<file path="config.mk">
export PLATFORM = asap7
export DESIGN_NAME = iob_uart_fifo_core
export DESIGN_NICKNAME = d
export VERILOG_FILES = /design/src/rtl/iob_uart_fifo_core.sv
export SDC_FILE = /design/constraint.sdc
export NUM_CORES = 1
export LEC_CHECK = 0
export BUFFER_PORTS_ARGS = -buffer_cell BUFx2_ASAP7_75t_R
export CAP_MARGIN = 10
export CORE_MARGIN = 1
export CORE_UTILIZATION = 40
export CORNER = BC
export CTS_CLUSTER_SIZE = 28
export DETAILED_ROUTE_END_ITERATION = 8
export SLEW_MARGIN = 30
export SYNTH_ARGS = -nofsm -noshare
export SYNTH_HDL_FRONTEND = slang
export SYNTH_SLANG_ARGS = --single-unit
</file>
<file path="constraint.sdc">
# times in ps, capacitances in fF
create_clock -name clk_i -period 970 [get_ports clk_i]
set_input_delay 0 -clock clk_i [delete_from_list [all_inputs] [get_ports clk_i]]
set_output_delay 0 -clock clk_i [all_outputs]
set_load 0.5 [all_outputs]
</file>
<file path="src/rtl/iob_uart_fifo_core.sv">
// Buffered UART engine: TX and RX FIFOs around a serializer/deserializer pair,
// with runtime parity and stop-bit selection, CTS/RTS flow control and sticky errors.

module iob_uart_fifo #(
  parameter int W  = 8,
  parameter int AW = 4
) (
  input  logic         clk,
  input  logic         arst,
  input  logic         cke,
  input  logic         flush,
  input  logic         push,
  input  logic [W-1:0] wdata,
  input  logic         pop,
  output logic [W-1:0] rdata,
  output logic         full,
  output logic         empty,
  output logic [AW:0]  level
);
  localparam int DEPTH = 2 ** AW;
  localparam logic [AW:0] DEPTH_L = (AW + 1)'(DEPTH);

  logic [W-1:0]  mem [DEPTH];
  logic [AW-1:0] wr_ptr;
  logic [AW-1:0] rd_ptr;
  logic          do_push;
  logic          do_pop;

  // Full is judged on the registered level, so a pop cannot make room for a same-cycle push.
  assign full    = (level == DEPTH_L);
  assign empty   = (level == '0);
  assign do_push = push && !full;
  assign do_pop  = pop && !empty;
  assign rdata   = empty ? '0 : mem[rd_ptr];

  always_ff @(posedge clk or posedge arst) begin
    if (arst) begin
      wr_ptr <= '0;
      rd_ptr <= '0;
      level  <= '0;
    end else if (flush) begin
      wr_ptr <= '0;
      rd_ptr <= '0;
      level  <= '0;
    end else if (cke) begin
      if (do_push) wr_ptr <= wr_ptr + 1'b1;
      if (do_pop)  rd_ptr <= rd_ptr + 1'b1;
      if (do_push && !do_pop)      level <= level + 1'b1;
      else if (!do_push && do_pop) level <= level - 1'b1;
    end
  end

  always_ff @(posedge clk) begin
    if (cke && do_push && !flush) mem[wr_ptr] <= wdata;
  end
endmodule

module iob_uart_fifo_core #(
  parameter int UART_DATA_W = 8,
  parameter int FIFO_ADDR_W = 4,
  parameter int DIV_W       = 16
) (
  input  logic                   clk_i,
  input  logic                   arst_i,
  input  logic                   cke_i,
  input  logic                   rst_soft_i,
  input  logic                   tx_en_i,
  input  logic                   rx_en_i,
  input  logic [DIV_W-1:0]       bit_duration_i,
  input  logic [1:0]             parity_i,
  input  logic                   stop2_i,
  input  logic [UART_DATA_W-1:0] tx_data_i,
  input  logic                   tx_wen_i,
  output logic                   tx_full_o,
  output logic [FIFO_ADDR_W:0]   tx_level_o,
  output logic                   tx_busy_o,
  output logic [UART_DATA_W-1:0] rx_data_o,
  input  logic                   rx_ren_i,
  output logic                   rx_empty_o,
  output logic [FIFO_ADDR_W:0]   rx_level_o,
  output logic                   rx_overrun_o,
  output logic                   rx_parity_err_o,
  output logic                   rx_frame_err_o,
  input  logic                   err_clr_i,
  output logic                   txd_o,
  input  logic                   rxd_i,
  input  logic                   cts_i,
  output logic                   rts_o
);
  localparam logic [3:0]           LAST_BIT = 4'(UART_DATA_W - 1);
  localparam logic [FIFO_ADDR_W:0] RTS_MAX  = (FIFO_ADDR_W + 1)'((2 ** FIFO_ADDR_W) - 2);

  typedef enum logic [2:0] {TX_IDLE, TX_START, TX_DATA, TX_PARITY, TX_STOP} tx_state_t;
  typedef enum logic [2:0] {RX_IDLE, RX_START, RX_DATA, RX_PARITY, RX_STOP} rx_state_t;

  tx_state_t              tx_state, tx_next;
  logic [DIV_W-1:0]       tx_cnt, tx_div;
  logic [UART_DATA_W-1:0] tx_shift, tx_head;
  logic [3:0]             tx_idx;
  logic                   tx_stop_idx, tx_stop2, tx_par_en, tx_par_bit;
  logic                   tx_empty, tx_can_start, tx_bit_end, tx_load;

  rx_state_t              rx_state, rx_next;
  logic [DIV_W-1:0]       rx_cnt, rx_div, rx_target;
  logic [UART_DATA_W-1:0] rx_shift;
  logic [3:0]             rx_idx;
  logic                   rx_par_en, rx_par_odd, rx_par_exp;
  logic                   rxd_meta, rxd_sync, rxd_prev;
  logic                   rx_fall, rx_sample, rx_push, rx_full;
  logic                   set_overrun, set_parity, set_frame;

  iob_uart_fifo #(.W(UART_DATA_W), .AW(FIFO_ADDR_W)) tx_fifo (
    .clk(clk_i), .arst(arst_i), .cke(cke_i), .flush(rst_soft_i),
    .push(tx_wen_i), .wdata(tx_data_i), .pop(tx_load), .rdata(tx_head),
    .full(tx_full_o), .empty(tx_empty), .level(tx_level_o)
  );

  iob_uart_fifo #(.W(UART_DATA_W), .AW(FIFO_ADDR_W)) rx_fifo (
    .clk(clk_i), .arst(arst_i), .cke(cke_i), .flush(rst_soft_i),
    .push(rx_push), .wdata(rx_shift), .pop(rx_ren_i), .rdata(rx_data_o),
    .full(rx_full), .empty(rx_empty_o), .level(rx_level_o)
  );

  assign tx_can_start = tx_en_i && cts_i && !tx_empty;
  assign tx_bit_end   = (tx_cnt == tx_div - 1'b1);
  assign tx_busy_o    = (tx_state != TX_IDLE);

  // tx_load pops the FIFO head and latches the frame configuration, including back-to-back restarts.
  always_comb begin
    tx_next = tx_state;
    tx_load = 1'b0;
    case (tx_state)
      TX_IDLE:   if (tx_can_start) begin tx_next = TX_START; tx_load = 1'b1; end
      TX_START:  if (tx_bit_end) tx_next = TX_DATA;
      TX_DATA:   if (tx_bit_end && tx_idx == LAST_BIT) tx_next = tx_par_en ? TX_PARITY : TX_STOP;
      TX_PARITY: if (tx_bit_end) tx_next = TX_STOP;
      TX_STOP: begin
        if (tx_bit_end && tx_stop_idx == tx_stop2) begin
          if (tx_can_start) begin tx_next = TX_START; tx_load = 1'b1; end
          else tx_next = TX_IDLE;
        end
      end
      default: tx_next = TX_IDLE;
    endcase
  end

  always_ff @(posedge clk_i or posedge arst_i) begin
    if (arst_i)          tx_state <= TX_IDLE;
    else if (rst_soft_i) tx_state <= TX_IDLE;
    else if (cke_i)      tx_state <= tx_next;
  end

  always_ff @(posedge clk_i or posedge arst_i) begin
    if (arst_i) begin
      tx_cnt <= '0; tx_div <= '0; tx_shift <= '0; tx_idx <= '0;
      tx_stop_idx <= 1'b0; tx_stop2 <= 1'b0; tx_par_en <= 1'b0; tx_par_bit <= 1'b0;
      txd_o <= 1'b1;
    end else if (rst_soft_i) begin
      tx_cnt <= '0; tx_div <= '0; tx_shift <= '0; tx_idx <= '0;
      tx_stop_idx <= 1'b0; tx_stop2 <= 1'b0; tx_par_en <= 1'b0; tx_par_bit <= 1'b0;
      txd_o <= 1'b1;
    end else if (cke_i) begin
      if (tx_load) begin
        tx_cnt      <= '0;
        tx_div      <= bit_duration_i;
        tx_shift    <= tx_head;
        tx_idx      <= '0;
        tx_stop_idx <= 1'b0;
        tx_stop2    <= stop2_i;
        tx_par_en   <= (parity_i == 2'b01) || (parity_i == 2'b10);
        tx_par_bit  <= (^tx_head) ^ (parity_i == 2'b10);
        txd_o       <= 1'b0;
      end else if (tx_state != TX_IDLE) begin
        if (tx_bit_end) begin
          tx_cnt <= '0;
          case (tx_state)
            TX_START: begin
              txd_o    <= tx_shift[0];
              tx_shift <= tx_shift >> 1;
            end
            TX_DATA: begin
              if (tx_idx == LAST_BIT) begin
                txd_o <= tx_par_en ? tx_par_bit : 1'b1;
              end else begin
                txd_o    <= tx_shift[0];
                tx_shift <= tx_shift >> 1;
                tx_idx   <= tx_idx + 1'b1;
              end
            end
            TX_PARITY: txd_o <= 1'b1;
            TX_STOP: begin
              tx_stop_idx <= 1'b1;
              txd_o       <= 1'b1;
            end
            default: txd_o <= 1'b1;
          endcase
        end else begin
          tx_cnt <= tx_cnt + 1'b1;
        end
      end
    end
  end

  // The start bit is resampled at half a bit, every later sample one full bit after the previous one.
  assign rx_fall    = rxd_prev && !rxd_sync;
  assign rx_target  = (rx_state == RX_START) ? ((rx_div >> 1) - 1'b1) : (rx_div - 1'b1);
  assign rx_sample  = (rx_cnt == rx_target);
  assign rx_par_exp = (^rx_shift) ^ rx_par_odd;
  assign set_overrun = rx_push && rx_full;

  always_comb begin
    rx_next    = rx_state;
    rx_push    = 1'b0;
    set_parity = 1'b0;
    set_frame  = 1'b0;
    if (!rx_en_i) begin
      rx_next = RX_IDLE;
    end else begin
      case (rx_state)
        RX_IDLE:  if (rx_fall) rx_next = RX_START;
        RX_START: if (rx_sample) rx_next = rxd_sync ? RX_IDLE : RX_DATA;
        RX_DATA:  if (rx_sample && rx_idx == LAST_BIT) rx_next = rx_par_en ? RX_PARITY : RX_STOP;
        RX_PARITY: begin
          if (rx_sample) begin
            rx_next    = RX_STOP;
            set_parity = (rxd_sync != rx_par_exp);
          end
        end
        RX_STOP: begin
          if (rx_sample) begin
            rx_next   = RX_IDLE;
            rx_push   = rxd_sync;
            set_frame = !rxd_sync;
          end
        end
        default: rx_next = RX_IDLE;
      endcase
    end
  end

  always_ff @(posedge clk_i or posedge arst_i) begin
    if (arst_i)          rx_state <= RX_IDLE;
    else if (rst_soft_i) rx_state <= RX_IDLE;
    else if (cke_i)      rx_state <= rx_next;
  end

  always_ff @(posedge clk_i or posedge arst_i) begin
    if (arst_i) begin
      rxd_meta <= 1'b1; rxd_sync <= 1'b1; rxd_prev <= 1'b1;
      rx_cnt <= '0; rx_div <= '0; rx_shift <= '0; rx_idx <= '0;
      rx_par_en <= 1'b0; rx_par_odd <= 1'b0;
    end else if (rst_soft_i) begin
      rxd_meta <= 1'b1; rxd_sync <= 1'b1; rxd_prev <= 1'b1;
      rx_cnt <= '0; rx_div <= '0; rx_shift <= '0; rx_idx <= '0;
      rx_par_en <= 1'b0; rx_par_odd <= 1'b0;
    end else if (cke_i) begin
      rxd_meta <= rxd_i;
      rxd_sync <= rxd_meta;
      rxd_prev <= rxd_sync;
      if (rx_state == RX_IDLE) begin
        rx_cnt     <= '0;
        rx_idx     <= '0;
        rx_div     <= bit_duration_i;
        rx_par_en  <= (parity_i == 2'b01) || (parity_i == 2'b10);
        rx_par_odd <= (parity_i == 2'b10);
      end else if (rx_sample) begin
        rx_cnt <= '0;
        if (rx_state == RX_DATA) begin
          rx_shift <= {rxd_sync, rx_shift[UART_DATA_W-1:1]};
          rx_idx   <= rx_idx + 1'b1;
        end
      end else begin
        rx_cnt <= rx_cnt + 1'b1;
      end
    end
  end

  // A set in the same cycle as a clear wins.
  always_ff @(posedge clk_i or posedge arst_i) begin
    if (arst_i) begin
      rx_overrun_o <= 1'b0; rx_parity_err_o <= 1'b0; rx_frame_err_o <= 1'b0; rts_o <= 1'b0;
    end else if (rst_soft_i) begin
      rx_overrun_o <= 1'b0; rx_parity_err_o <= 1'b0; rx_frame_err_o <= 1'b0; rts_o <= 1'b0;
    end else if (cke_i) begin
      rx_overrun_o    <= set_overrun | (rx_overrun_o & ~err_clr_i);
      rx_parity_err_o <= set_parity | (rx_parity_err_o & ~err_clr_i);
      rx_frame_err_o  <= set_frame | (rx_frame_err_o & ~err_clr_i);
      rts_o           <= rx_en_i && (rx_level_o <= RTS_MAX);
    end
  end
endmodule

</file>
==> flow_metrics.py, run 1 <==
metrics = {
    "cells_and_area": {
        "n_antenna_cell": 0,
        "seq_area_um2": 125,
        "multi_input_area_um2": 170,
        "final_common_cell": "NAND2x1",
        "layout.nets": 2733,
        "final_cell_mix": "NAND2x1, BUFx2, DFFHQNx1",
        "stdcell_count": 2966,
        "areaGrowthSynthToFinish_pct": 8.91,
        "drive_above_1_share": 0.352,
        "fillers": 3894,
    },
    "routing": {
        "drc": 0,
        "drt_iter0_drc": 506,
        "postRouteAntennaNets": 0,
        "drtPass1Iterations": 4,
        "wl_m4_um": 467,
        "m2Wirelength_um": 2800,
        "detail_route.wl_per_cell_um": 2.33,
        "wl_m3_um": 3440,
        "avgViaCountPerCell": 7.62,
        "vias": 22605,
        "routed_wl_um": 6910,
        "top_layer": "M5",
    },
    "floorplanning": {
        "core-area_um2": 793,
        "die_h_um": 30.3,
        "io_pins": 64,
        "rows": 104,
        "dieWidth_um": 30.3,
        "die-area_um2": 917,
        "initial_core_util": 0.404,
    },
    "grt": {
        "gr-usage-all-layers": 0.0885,
        "grt_pass1_wl_um": 10700,
        "grt_pass1_vias": 20445,
        "grt_max_degree": 132,
        "overflow": 0,
    },
    "placed_design": {
        "place_inst": 2728,
        "numPortBuffers": 63,
        "dpl.hpwl_um": 4530,
        "place_congestion": 0.591,
    },
    "setup_path": {
        "worstPathArrival_ps": 597,
        "cp_max_fo": 26,
        "end_kind": "flip-flop",
        "required_ps": 1031,
        "crit_start": "rx_state[2]",
        "r2r_start": "rx_state[2]",
        "critPathKind": "flip-flop to flip-flop",
        "startpoint_type": "flip-flop",
    },
    "clock_tree": {
        "cts_tree": "built",
        "cts_buffers": 22,
        "cts_max_level": 1,
        "clock_path_buffers": 3,
        "root_buffer": "BUFx8",
        "postCtsSetupBuffers": 0,
        "cts.sinks": 390,
        "clkLatencyLatePin_ps": 76,
        "path_clk_slew_ps": 21,
    },
    "timing": {
        "max_freq_mhz": 1870,
        "tightestPinTransition_ps": 198,
        "drv_slew": 0,
        "relSlewSlack": 0.382,
        "fin_crit_ps": 535,
        "final.setup.tns_ps": 0,
        "grt_setup_unrepaired": "no",
        "hold_viol": 0,
        "skew_ps": 10.2,
        "finalCritPeriodShare": 0.552,
        "finalSetupViolCount": 0,
    },
    "power_and_ir_drop": {
        "p_leak_nw": 220,
        "powerDensity_nw_per_um2": 4780,
        "ir_worst_vdd_mv": 2.33,
    },
    "job": {
        "maxCapViolations": 0,
    },
    "worst_hold_path": {
        "hold_start": "bit_duration_i[10]",
        "hold_class": "primary input to flip-flop",
    },
    "status": {
        "outcome": "finished clean",
    },
    "synthesis": {
        "synth_cells": 2450,
        "yosys_warnings": 1,
        "synth.yosys.seq_area_share": 0.392,
        "syn_area_per_cell_um2": 0.131,
        "netlist_area_um2": 320,
        "ys_types": 47,
        "synth_seq_cells": 390,
    },
}
sequential cells by signal (all words and copies together) (netlist names), 3 cells and up:
| signal | flops |
|---|---|
| tx_fifo.wr_ptr | 4 |
| rx_state | 3 |
| tx_fifo.mem | 128 |
| rx_cnt | 16 |
| tx_div | 16 |
| rx_shift | 8 |
| tx_shift | 8 |
| rx_fifo.wr_ptr | 4 |
| rx_fifo.mem | 128 |
| rx_fifo.rd_ptr | 4 |
| rx_fifo.level | 5 |
| tx_fifo.level | 5 |
| tx_cnt | 16 |
| rx_idx | 4 |
| rx_div | 16 |
| tx_idx | 4 |
| tx_state | 3 |
| tx_fifo.rd_ptr | 4 |
layout make-up:
cell class                 count  share of cell area
tap                          261              0.0218
clock buffer                  31              0.0243
inverter                     236              0.0298
multi-input combinational   1638               0.487
clock inverter                 7             0.00226
sequential                   390               0.360
timing repair buffer         269              0.0581
tie                          134              0.0168
cells by family (layout without fill, tap and decap cells):
group | after synthesis | count (layout) | share of synthesized area
simple gates | 915 | 915 | 0.262
compound gates | 652 | 652 | 0.233
buf+inv | 421 | 543 | 0.0775
flops | 390 | 390 | 0.392
xor+xnor | 67 | 67 | 0.0336
fa+ha+maj | 4 | 4 | 0.00255
other cells | 1 | 134 | 0.000137
cells in the mapped netlist, drive strengths merged:
cell / number / area, µm²
XNOR2: 50 / 8.02
OR3: 96 / 8.40
OA31: 7 / 1.53
AND4: 29 / 2.99
OA21: 186 / 19.0
AO32: 34 / 3.97
AND5: 9 / 1.22
AO33: 1 / 0.146
FA: 4 / 0.816
OR4: 45 / 4.59
BUF: 185 / 14.4
OA211: 140 / 16.3
AO21: 80 / 7.00
OAI22: 4 / 0.583
DFFASRHQN: 134 / 50.8
AO221: 2 / 0.292
AO211: 9 / 2.10
AOI21: 142 / 16.6
OAI21: 26 / 3.03
OR2: 28 / 2.45
NAND2: 330 / 28.9
AOI22: 2 / 0.292
AND3: 115 / 10.2
NAND3: 11 / 1.76
NOR3: 10 / 1.60
OA22: 2 / 0.292
AOI221: 2 / 0.408
AND2: 191 / 16.7
DFFHQN: 256 / 74.6
XOR2: 17 / 2.73
TIEHI: 1 / 0.0437
INV: 236 / 10.4
AOI211: 10 / 1.75
NOR2: 34 / 3.03
OR5: 17 / 2.00
AO31: 5 / 1.17
through the flow:
step                hold WS [ps]  cell area (µm²)   util  worst slack, ps  total power (W)
global route               0.112              349  0.440              419          0.00172
floorplan                   4.54              326      -              557          0.00112
finish                      4.41              349  0.440              435          0.00167
global placement            17.9              324  0.409              439          0.00119
CTS                        0.286              348  0.439              434          0.00167
detailed placement          18.3              324  0.409              433          0.00119
worst paths after layout:
| kind | cells past startpoint | end | slack, ps |
|---|---|---|---|
| min in group asynchronous | 8 | rx_state[1] | 15 |
| setup / recovery | 10 | rx_idx[3] | 435 |
| hold reg to reg | 1 | rx_parity_err_o | 42 |
| hold / removal | 7 | rx_div[10] | 4 |
| max in group asynchronous | 9 | txd_o | 832 |
| setup reg to reg | 10 | rx_idx[3] | 435 |
worst max-delay path: stages (launching register included):
cell	delay, ps
DFFASRHQNx1	99
INVx2	41
OR3x1	54
AO21x1	25
XOR2x2	27
XNOR2x2	25
OR5x1	33
OR4x1	82
AO21x1	77
OR5x1	45
NAND2x1	9
routing by layer:
layer | vias up | track usage
M2 | 12744 | 0.213
M7 | - | 0
M3 | 1078 | 0.184
M6 | 0 | 0
M5 | 0 | 0.0187
M4 | 135 | 0.0131
M1 | 8648 | -
power by group:
group          internal [W]  leakage (nW)  switching [W]
registers          0.000587          45.9      0.0000441
logic              0.000305           165       0.000260
clock network      0.000249          8.80       0.000222
what timing repair did:
| action | in CTS | in global routing |
|---|---|---|
| endpoints found under the hold margin | 279 | 3 |
| hold buffers | 195 | 3 |
| resized for setup | 0 | 0 |
No activity file was read; power rests on OpenSTA's default activity.
==> run 2: changes to the inputs <==
==> constraint.sdc (replaced) <==
# times in ps, capacitances in fF
create_clock -name clk_i -period 520 [get_ports clk_i]
set_input_delay 0 -clock clk_i [delete_from_list [all_inputs] [get_ports clk_i]]
set_output_delay 0 -clock clk_i [all_outputs]
set_load 0.5 [all_outputs]
==> run 2 against run 1 <==
  * Utilization is 0.099 points higher
  * Die area stayed put
  * Count of clock-buffer cells in the layout stayed put
  * Critical path depth stayed put
  * Highest routed layer unchanged
  * Final cell count is 0.30% higher
  * Register-to-register slack worse by 360 ps
  * Non-clock buffer count is 8 higher
  * Sequential cell count stayed put
==> flow_metrics.py, run 2 (synthesis gave the netlist of run 1 again) <==
metrics = {
    "cells_and_area": {
        "top_regs": "rx_fifo.mem x128, tx_fifo.mem x128",
        "n_antenna_cell": 0,
        "final_common_cell": "NAND2x1",
        "final_cell_mix": "NAND2x1, BUFx2, DFFHQNx1",
        "areaGrowthSynthToFinish_pct": 9.16,
        "drive_above_1_share": 0.354,
        "fillers": 3860,
        "finalInstanceArea_um2": 349,
        "layout.nets": 2741,
    },
    "timing": {
        "fin_crit_ps": 445,
        "skew_ps": 10.6,
        "drv_slew": 0,
        "tightestPinTransition_ps": 243,
        "grt_setup_unrepaired": "no",
        "hold_viol": 0,
        "max_freq_mhz": 2240,
        "relSlewSlack": 0.241,
        "finalSetupViolCount": 0,
        "finalCritPeriodShare": 0.857,
        "final.setup.tns_ps": 0,
        "worst_slack_ps": 74.5,
    },
    "routing": {
        "routed_wl_um": 7150,
        "drtPass1Iterations": 4,
        "wl_m4_um": 475,
        "m2Wirelength_um": 2910,
        "wl_m3_um": 3540,
        "drt_iter0_drc": 667,
        "detail_route.wl_per_cell_um": 2.40,
        "postRouteAntennaNets": 0,
        "avgViaCountPerCell": 7.63,
        "drc": 0,
        "vias": 22686,
    },
    "placed_design": {
        "dpl_cell_area_um2": 325,
        "numPortBuffers": 63,
        "dpl.hpwl_um": 4610,
        "pre_cts_ws_ps": 88.0,
        "place_congestion": 0.572,
    },
    "clock_tree": {
        "cts_tree": "built",
        "cts.sinks": 390,
        "clock_path_buffers": 3,
        "cts_buffers": 22,
        "path_clk_slew_ps": 17,
        "clkLatencyLatePin_ps": 75,
        "cts_resized": 0,
        "postCtsSetupBuffers": 0,
        "cts_max_level": 1,
        "root_buffer": "BUFx8",
    },
    "setup_path": {
        "cp_max_fo": 18,
        "r2r_slack_ps": 75,
        "end_kind": "flip-flop",
        "r2r_end": "rx_shift[2]",
        "crit_chain": "AND4x2 -> AND3x4 -> OA21x2 -> AND4x1 -> AO21x1 -> AO211x2 -> OR4x1 -> NOR3x1 -> NAND2x1 -> OA211x2",
        "worstPathArrival_ps": 500,
        "critPathKind": "flip-flop to flip-flop",
        "crit_family": "simple AND/OR/NAND/NOR gates",
        "cp.depth": 10,
        "crit_buf_inv": 0,
        "reg2regPathDepth": 10,
        "startpoint_type": "flip-flop",
        "required_ps": 574,
        "cpMaxStageDelayCell": "NOR3x1",
        "r2r_start": "rx_div[1]",
        "cpPeakStageDelay_ps": 74,
    },
    "power_and_ir_drop": {
        "power_w": 0.00312,
        "powerDensity_nw_per_um2": 8940,
        "ir_worst_vdd_mv": 3.35,
        "p_leak_nw": 221,
    },
    "floorplanning": {
        "die-area_um2": 917,
        "initial_core_util": 0.404,
        "rows": 104,
        "io_pins": 64,
        "dieWidth_um": 30.3,
        "core-area_um2": 793,
        "die_h_um": 30.3,
    },
    "grt": {
        "overflow": 0,
        "grt_max_degree": 132,
        "gr-usage-all-layers": 0.0913,
        "grt_pass1_wl_um": 11000,
        "grt_pass1_vias": 20357,
    },
    "worst_hold_path": {
        "hold_class": "primary input to asynchronous set/reset pin",
    },
    "status": {
        "outcome": "finished clean",
    },
    "job": {
        "maxCapViolations": 0,
    },
}
[run 2: changes by cell type in the layout (fill, tap and decap cells not counted)]
cell,previous run,this run
BUFx2,265,263
BUFx3,5,12
BUFx4f,1,0
BUFx6f,1,4
BUFx8,3,4
CKINVDCx5p33,1,0
INVx3,5,8
INVx4,2,0
INVx5,0,1
[run 2: timing repair]
action / CTS / global route
hold buffers: 196 / 0
endpoints found under the hold margin: 276 / 0
setup endpoints to repair: 0 / 0
[run 2: worst max-delay path by stage]
stage	from	end	slack, ps
6_report	rx_div[1]	rx_shift[2]	75
5_1_grt	rx_div[1]	rx_shift[0]	69
4_1_cts	tx_div[2]	tx_fifo.level[3]	84
3_5_place_dp	rx_state[0]	rx_fifo.level[3]	88
3_3_place_gp	rx_div[1]	rx_fifo.level[3]	91
2_1_floorplan	tx_div[2]	tx_fifo.level[3]	107
[run 2: per-layer routing]
layer  GRT usage  vias to the layer above  part of all wire
M1             -                     8665                 -
M2         0.224                    12753              0.41
M3         0.189                     1114              0.50
M4        0.0111                      154             0.066
M5        0.0196                        0             0.031
M6             0                        0                 0
M7             0                        -                 0
[run 2: worst register-to-register path, stage delays in order, from the launching register on]
cell and delay [ps]:
DFFASRHQNx1 62, AND4x2 40, AND3x4 24, OA21x2 33, AND4x1 37, AO21x1 23
AO211x2 27, OR4x1 58, NOR3x1 76, NAND2x1 23, OA211x2 24
[run 2: where the power goes]
part / internal (W) / switching [W] / total, W
Combinational: 0.000570 / 0.000499 / 0.00107
Sequential: 0.00109 / 0.0000762 / 0.00117
Clock: 0.000469 / 0.000414 / 0.000884
Total: 0.00213 / 0.000989 / 0.00312
[run 2: layout make-up]
type	count	area (µm²)	area share
multi-input combinational	1638	170	0.486
sequential	390	125	0.359
timing repair buffer	277	21.2	0.0605
inverter	236	10.4	0.0298
clock buffer	31	8.51	0.0244
tap	261	7.61	0.0218
tie	134	5.86	0.0168
clock inverter	8	0.612	0.00175
[run 2: through the flow]
step	util	hold WS, ps	instances
CTS	0.440	0.261	2973
floorplan	-	4.54	2583
global placement	0.410	16.5	2738
detailed placement	0.410	16.8	2738
global route	0.441	2.72	2975
finish	0.441	3.87	2975
==> run 3: changes to the inputs <==
--- a/config.mk
+++ b/config.mk
@@ -15,4 +15,6 @@
 export SLEW_MARGIN = 30
 export SYNTH_ARGS = -nofsm -noshare
 export SYNTH_HDL_FRONTEND = slang
+export SYNTH_HIERARCHICAL = 1
+export SYNTH_MINIMUM_KEEP_SIZE = 0
 export SYNTH_SLANG_ARGS = --single-unit
==> run 3 against run 2 <==
  * Die area grew 1.4%
  * Global-route usage shrank 0.36 points
  * Area after synthesis grew 1.5%
  * Worst setup slack lost 59 ps
  * Sequential share of layout area shrank 0.14 points
  * Count of clock-buffer cells in the layout grew 1
  * Clock power grew 2.8%
  * Final cell count grew 0.40%
  * Via count shrank 0.33%
  * Critical path depth grew 9
  * Highest routed layer unchanged
  * Wire length shrank 3.3%
  * Non-clock buffer count grew 6
==> flow_metrics.py, run 3 <==
metrics = {
    "timing": {
        "grt_setup_unrepaired": "no",
        "hold_viol": 0,
        "drv_slew": 0,
        "worst_slack_ps": 15.2,
        "max_freq_mhz": 1980,
        "finalCritPeriodShare": 0.971,
        "fin_crit_ps": 505,
        "skew_ps": 10.0,
        "finalSetupViolCount": 0,
        "whs_ps": 1.58,
        "relSlewSlack": 0.441,
        "tightestPinTransition_ps": 179,
    },
    "setup_path": {
        "crit_buf_inv": 3,
        "cpPeakStageDelay_ps": 59,
        "crit_family": "simple AND/OR/NAND/NOR gates",
        "r2r_start": "rx_state[0]",
        "startpoint_type": "flip-flop",
        "cpMaxStageDelayCell": "DFFASRHQNx1",
        "crit_chain": "BUFx6f -> BUFx3 -> OR4x1 -> AO21x1 -> AO22x1 -> AOI221x1 -> AND5x1 -> AND4x1 -> AND5x2 -> INVx2 -> AOI21x1 -> OA21x2 -> FAx1 -> FAx1 -> NAND2x1 -> OR5x1 -> AND4x1 -> XNOR2x2 -> AND2x2",
        "cp_max_fo": 6,
        "worstPathArrival_ps": 563,
        "end_kind": "flip-flop",
        "required_ps": 578,
        "critPathKind": "flip-flop to flip-flop",
        "crit_start": "rx_state[0]",
    },
    "routing": {
        "postRouteAntennaNets": 0,
        "wl_m3_um": 3540,
        "drc": 0,
        "detail_route.wl_per_cell_um": 2.31,
        "wl_m4_um": 534,
        "vias": 22612,
        "drtPass1Iterations": 4,
        "routed_wl_um": 6910,
        "avgViaCountPerCell": 7.57,
        "drt_iter0_drc": 586,
        "m2Wirelength_um": 2680,
    },
    "synthesis": {
        "synth_cells": 2471,
        "syn_area_per_cell_um2": 0.132,
        "ys_types": 53,
        "synth_seq_cells": 390,
        "synthXorXnorAreaFrac": 0.0400,
        "yosys_warnings": 34,
        "yosys.area.top_type": "DFFHQNx1",
        "synth_compound_area_frac": 0.218,
        "yosys.area_share.simple": 0.260,
        "synthAdderAreaFrac": 0.00292,
        "netlist_area_um2": 325,
        "synth.yosys.seq_area_share": 0.386,
        "synth_most_common_cell": "AO21x1",
        "yosysTopAreaCellShare": 0.230,
        "synth-async-reset-ratio": 0.344,
        "synth_common_cells": "AO21x1, NAND2x1, DFFHQNx1, INVx1, NOR2x1",
        "synthFlopType": "DFFHQNx1",
        "yosys-top-cells-area": "DFFHQNx1, DFFASRHQNx1, AO21x1, NAND2x1, OA211x2",
        "synth_comb_area_leader": "simple AND/OR/NAND/NOR gates",
    },
    "cells_and_area": {
        "final_common_cell": "AO21x1",
        "n_antenna_cell": 0,
        "seq_area_um2": 125,
        "fillers": 3887,
        "final_cell_mix": "AO21x1, NAND2x1, DFFHQNx1",
        "top_regs": "rx_fifo/mem x128, tx_fifo/mem x128",
        "layout.nets": 2750,
        "areaGrowthSynthToFinish_pct": 7.93,
        "multi_input_area_um2": 170,
        "drive_above_1_share": 0.279,
    },
    "placed_design": {
        "numPortBuffers": 63,
        "pre_cts_ws_ps": -5.18,
        "place_congestion": 0.584,
        "dpl.hpwl_um": 4620,
    },
    "worst_hold_path": {
        "hold_class": "primary input to flip-flop",
        "hold_start": "rst_soft_i",
    },
    "power_and_ir_drop": {
        "p_leak_nw": 220,
        "ir_worst_vdd_mv": 2.96,
        "powerDensity_nw_per_um2": 8680,
    },
    "grt": {
        "grt_pass1_vias": 20668,
        "overflow": 0,
        "gr-usage-all-layers": 0.0877,
        "grt_pass1_wl_um": 10800,
        "grt_max_degree": 85,
    },
    "job": {
        "maxCapViolations": 0,
    },
    "floorplanning": {
        "core-area_um2": 807,
        "die_h_um": 30.5,
        "rows": 105,
        "io_pins": 64,
        "initial_core_util": 0.403,
        "dieWidth_um": 30.5,
        "die-area_um2": 931,
    },
    "clock_tree": {
        "cts.sinks": 390,
        "cts_buffers": 22,
        "clkLatencyLatePin_ps": 75,
        "cts_tree": "built",
        "cts_max_level": 1,
        "clock_path_buffers": 3,
        "path_clk_slew_ps": 16,
        "root_buffer": "BUFx8",
    },
    "status": {
        "outcome": "finished clean",
    },
}
-- run 3: final timing paths --
| check | to | cells past startpoint | slack [ps] |
|---|---|---|---|
| worst max-delay path | rx_fifo/level[3] | 19 | 15 |
| worst min-delay path | tx_fifo/rd_ptr[2] | 5 | 2 |
| worst max register to register | rx_fifo/level[3] | 19 | 15 |
| worst min register to register | tx_fifo/mem[3][5] | 1 | 35 |
| max in group asynchronous | txd_o | 8 | 374 |
| min in group asynchronous | rx_idx[3] | 7 | 12 |
-- run 3: area by class of cell --
class	count	share of cell area
multi-input cells	1641	0.484
repair buffers	283	0.0618
flip-flops and latches	390	0.358
tie cells	134	0.0167
inverters	236	0.0303
clock inverters	8	0.00258
clock buffers	32	0.0251
well taps	263	0.0219
-- run 3: metal layers --
layer,global-route usage,share of wire
M2,0.206,0.39
M3,0.189,0.51
M4,0.0141,0.077
M5,0.0142,0.023
M6,0,0
M7,0,0
-- run 3: cells by family (layout without fill, tap and decap cells) --
logic type               after synthesis  count (layout)
XOR/XNOR                              81              81
AO/OA/AOI/OAI                        666             666
buffers and inverters                437             559
other                                  3             134
AND/OR/NAND/NOR                      889             889
adder cells (fa/ha/maj)                5               5
flip-flops                           390             390
-- run 3: metrics by stage --
stage / utilization / area, µm² / setup TNS [ps] / total power, W / cells
after floorplan: - / 331 / -4.52 / 0.00200 / 2602
after global placement: 0.406 / 327 / 0 / 0.00212 / 2759
after detailed placement: 0.406 / 327 / -5.18 / 0.00213 / 2759
after CTS: 0.435 / 351 / 0 / 0.00306 / 2986
after global routing: 0.435 / 351 / 0 / 0.00313 / 2987
final: 0.435 / 351 / 0 / 0.00304 / 2987
-- run 3: power breakdown --
part | switching [W] | internal, W | total [W]
combinational | 0.000438 | 0.000509 | 0.000947
sequential | 0.0000867 | 0.00110 | 0.00119
clock | 0.000418 | 0.000490 | 0.000909
total | 0.000943 | 0.00210 | 0.00304
-- run 3: what timing repair did --
action,in CTS,in global routing
hold endpoints to repair,263,0
resized for setup,1,0
setup endpoints to repair,1,1
pin swaps,0,1
hold buffers,185,0
setup buffers,2,1
-- run 3: worst min-delay path, delay by kind of cell --
family	cells	cell delay, ps
buffers and inverters	4	67
AND/OR/NAND/NOR	1	19
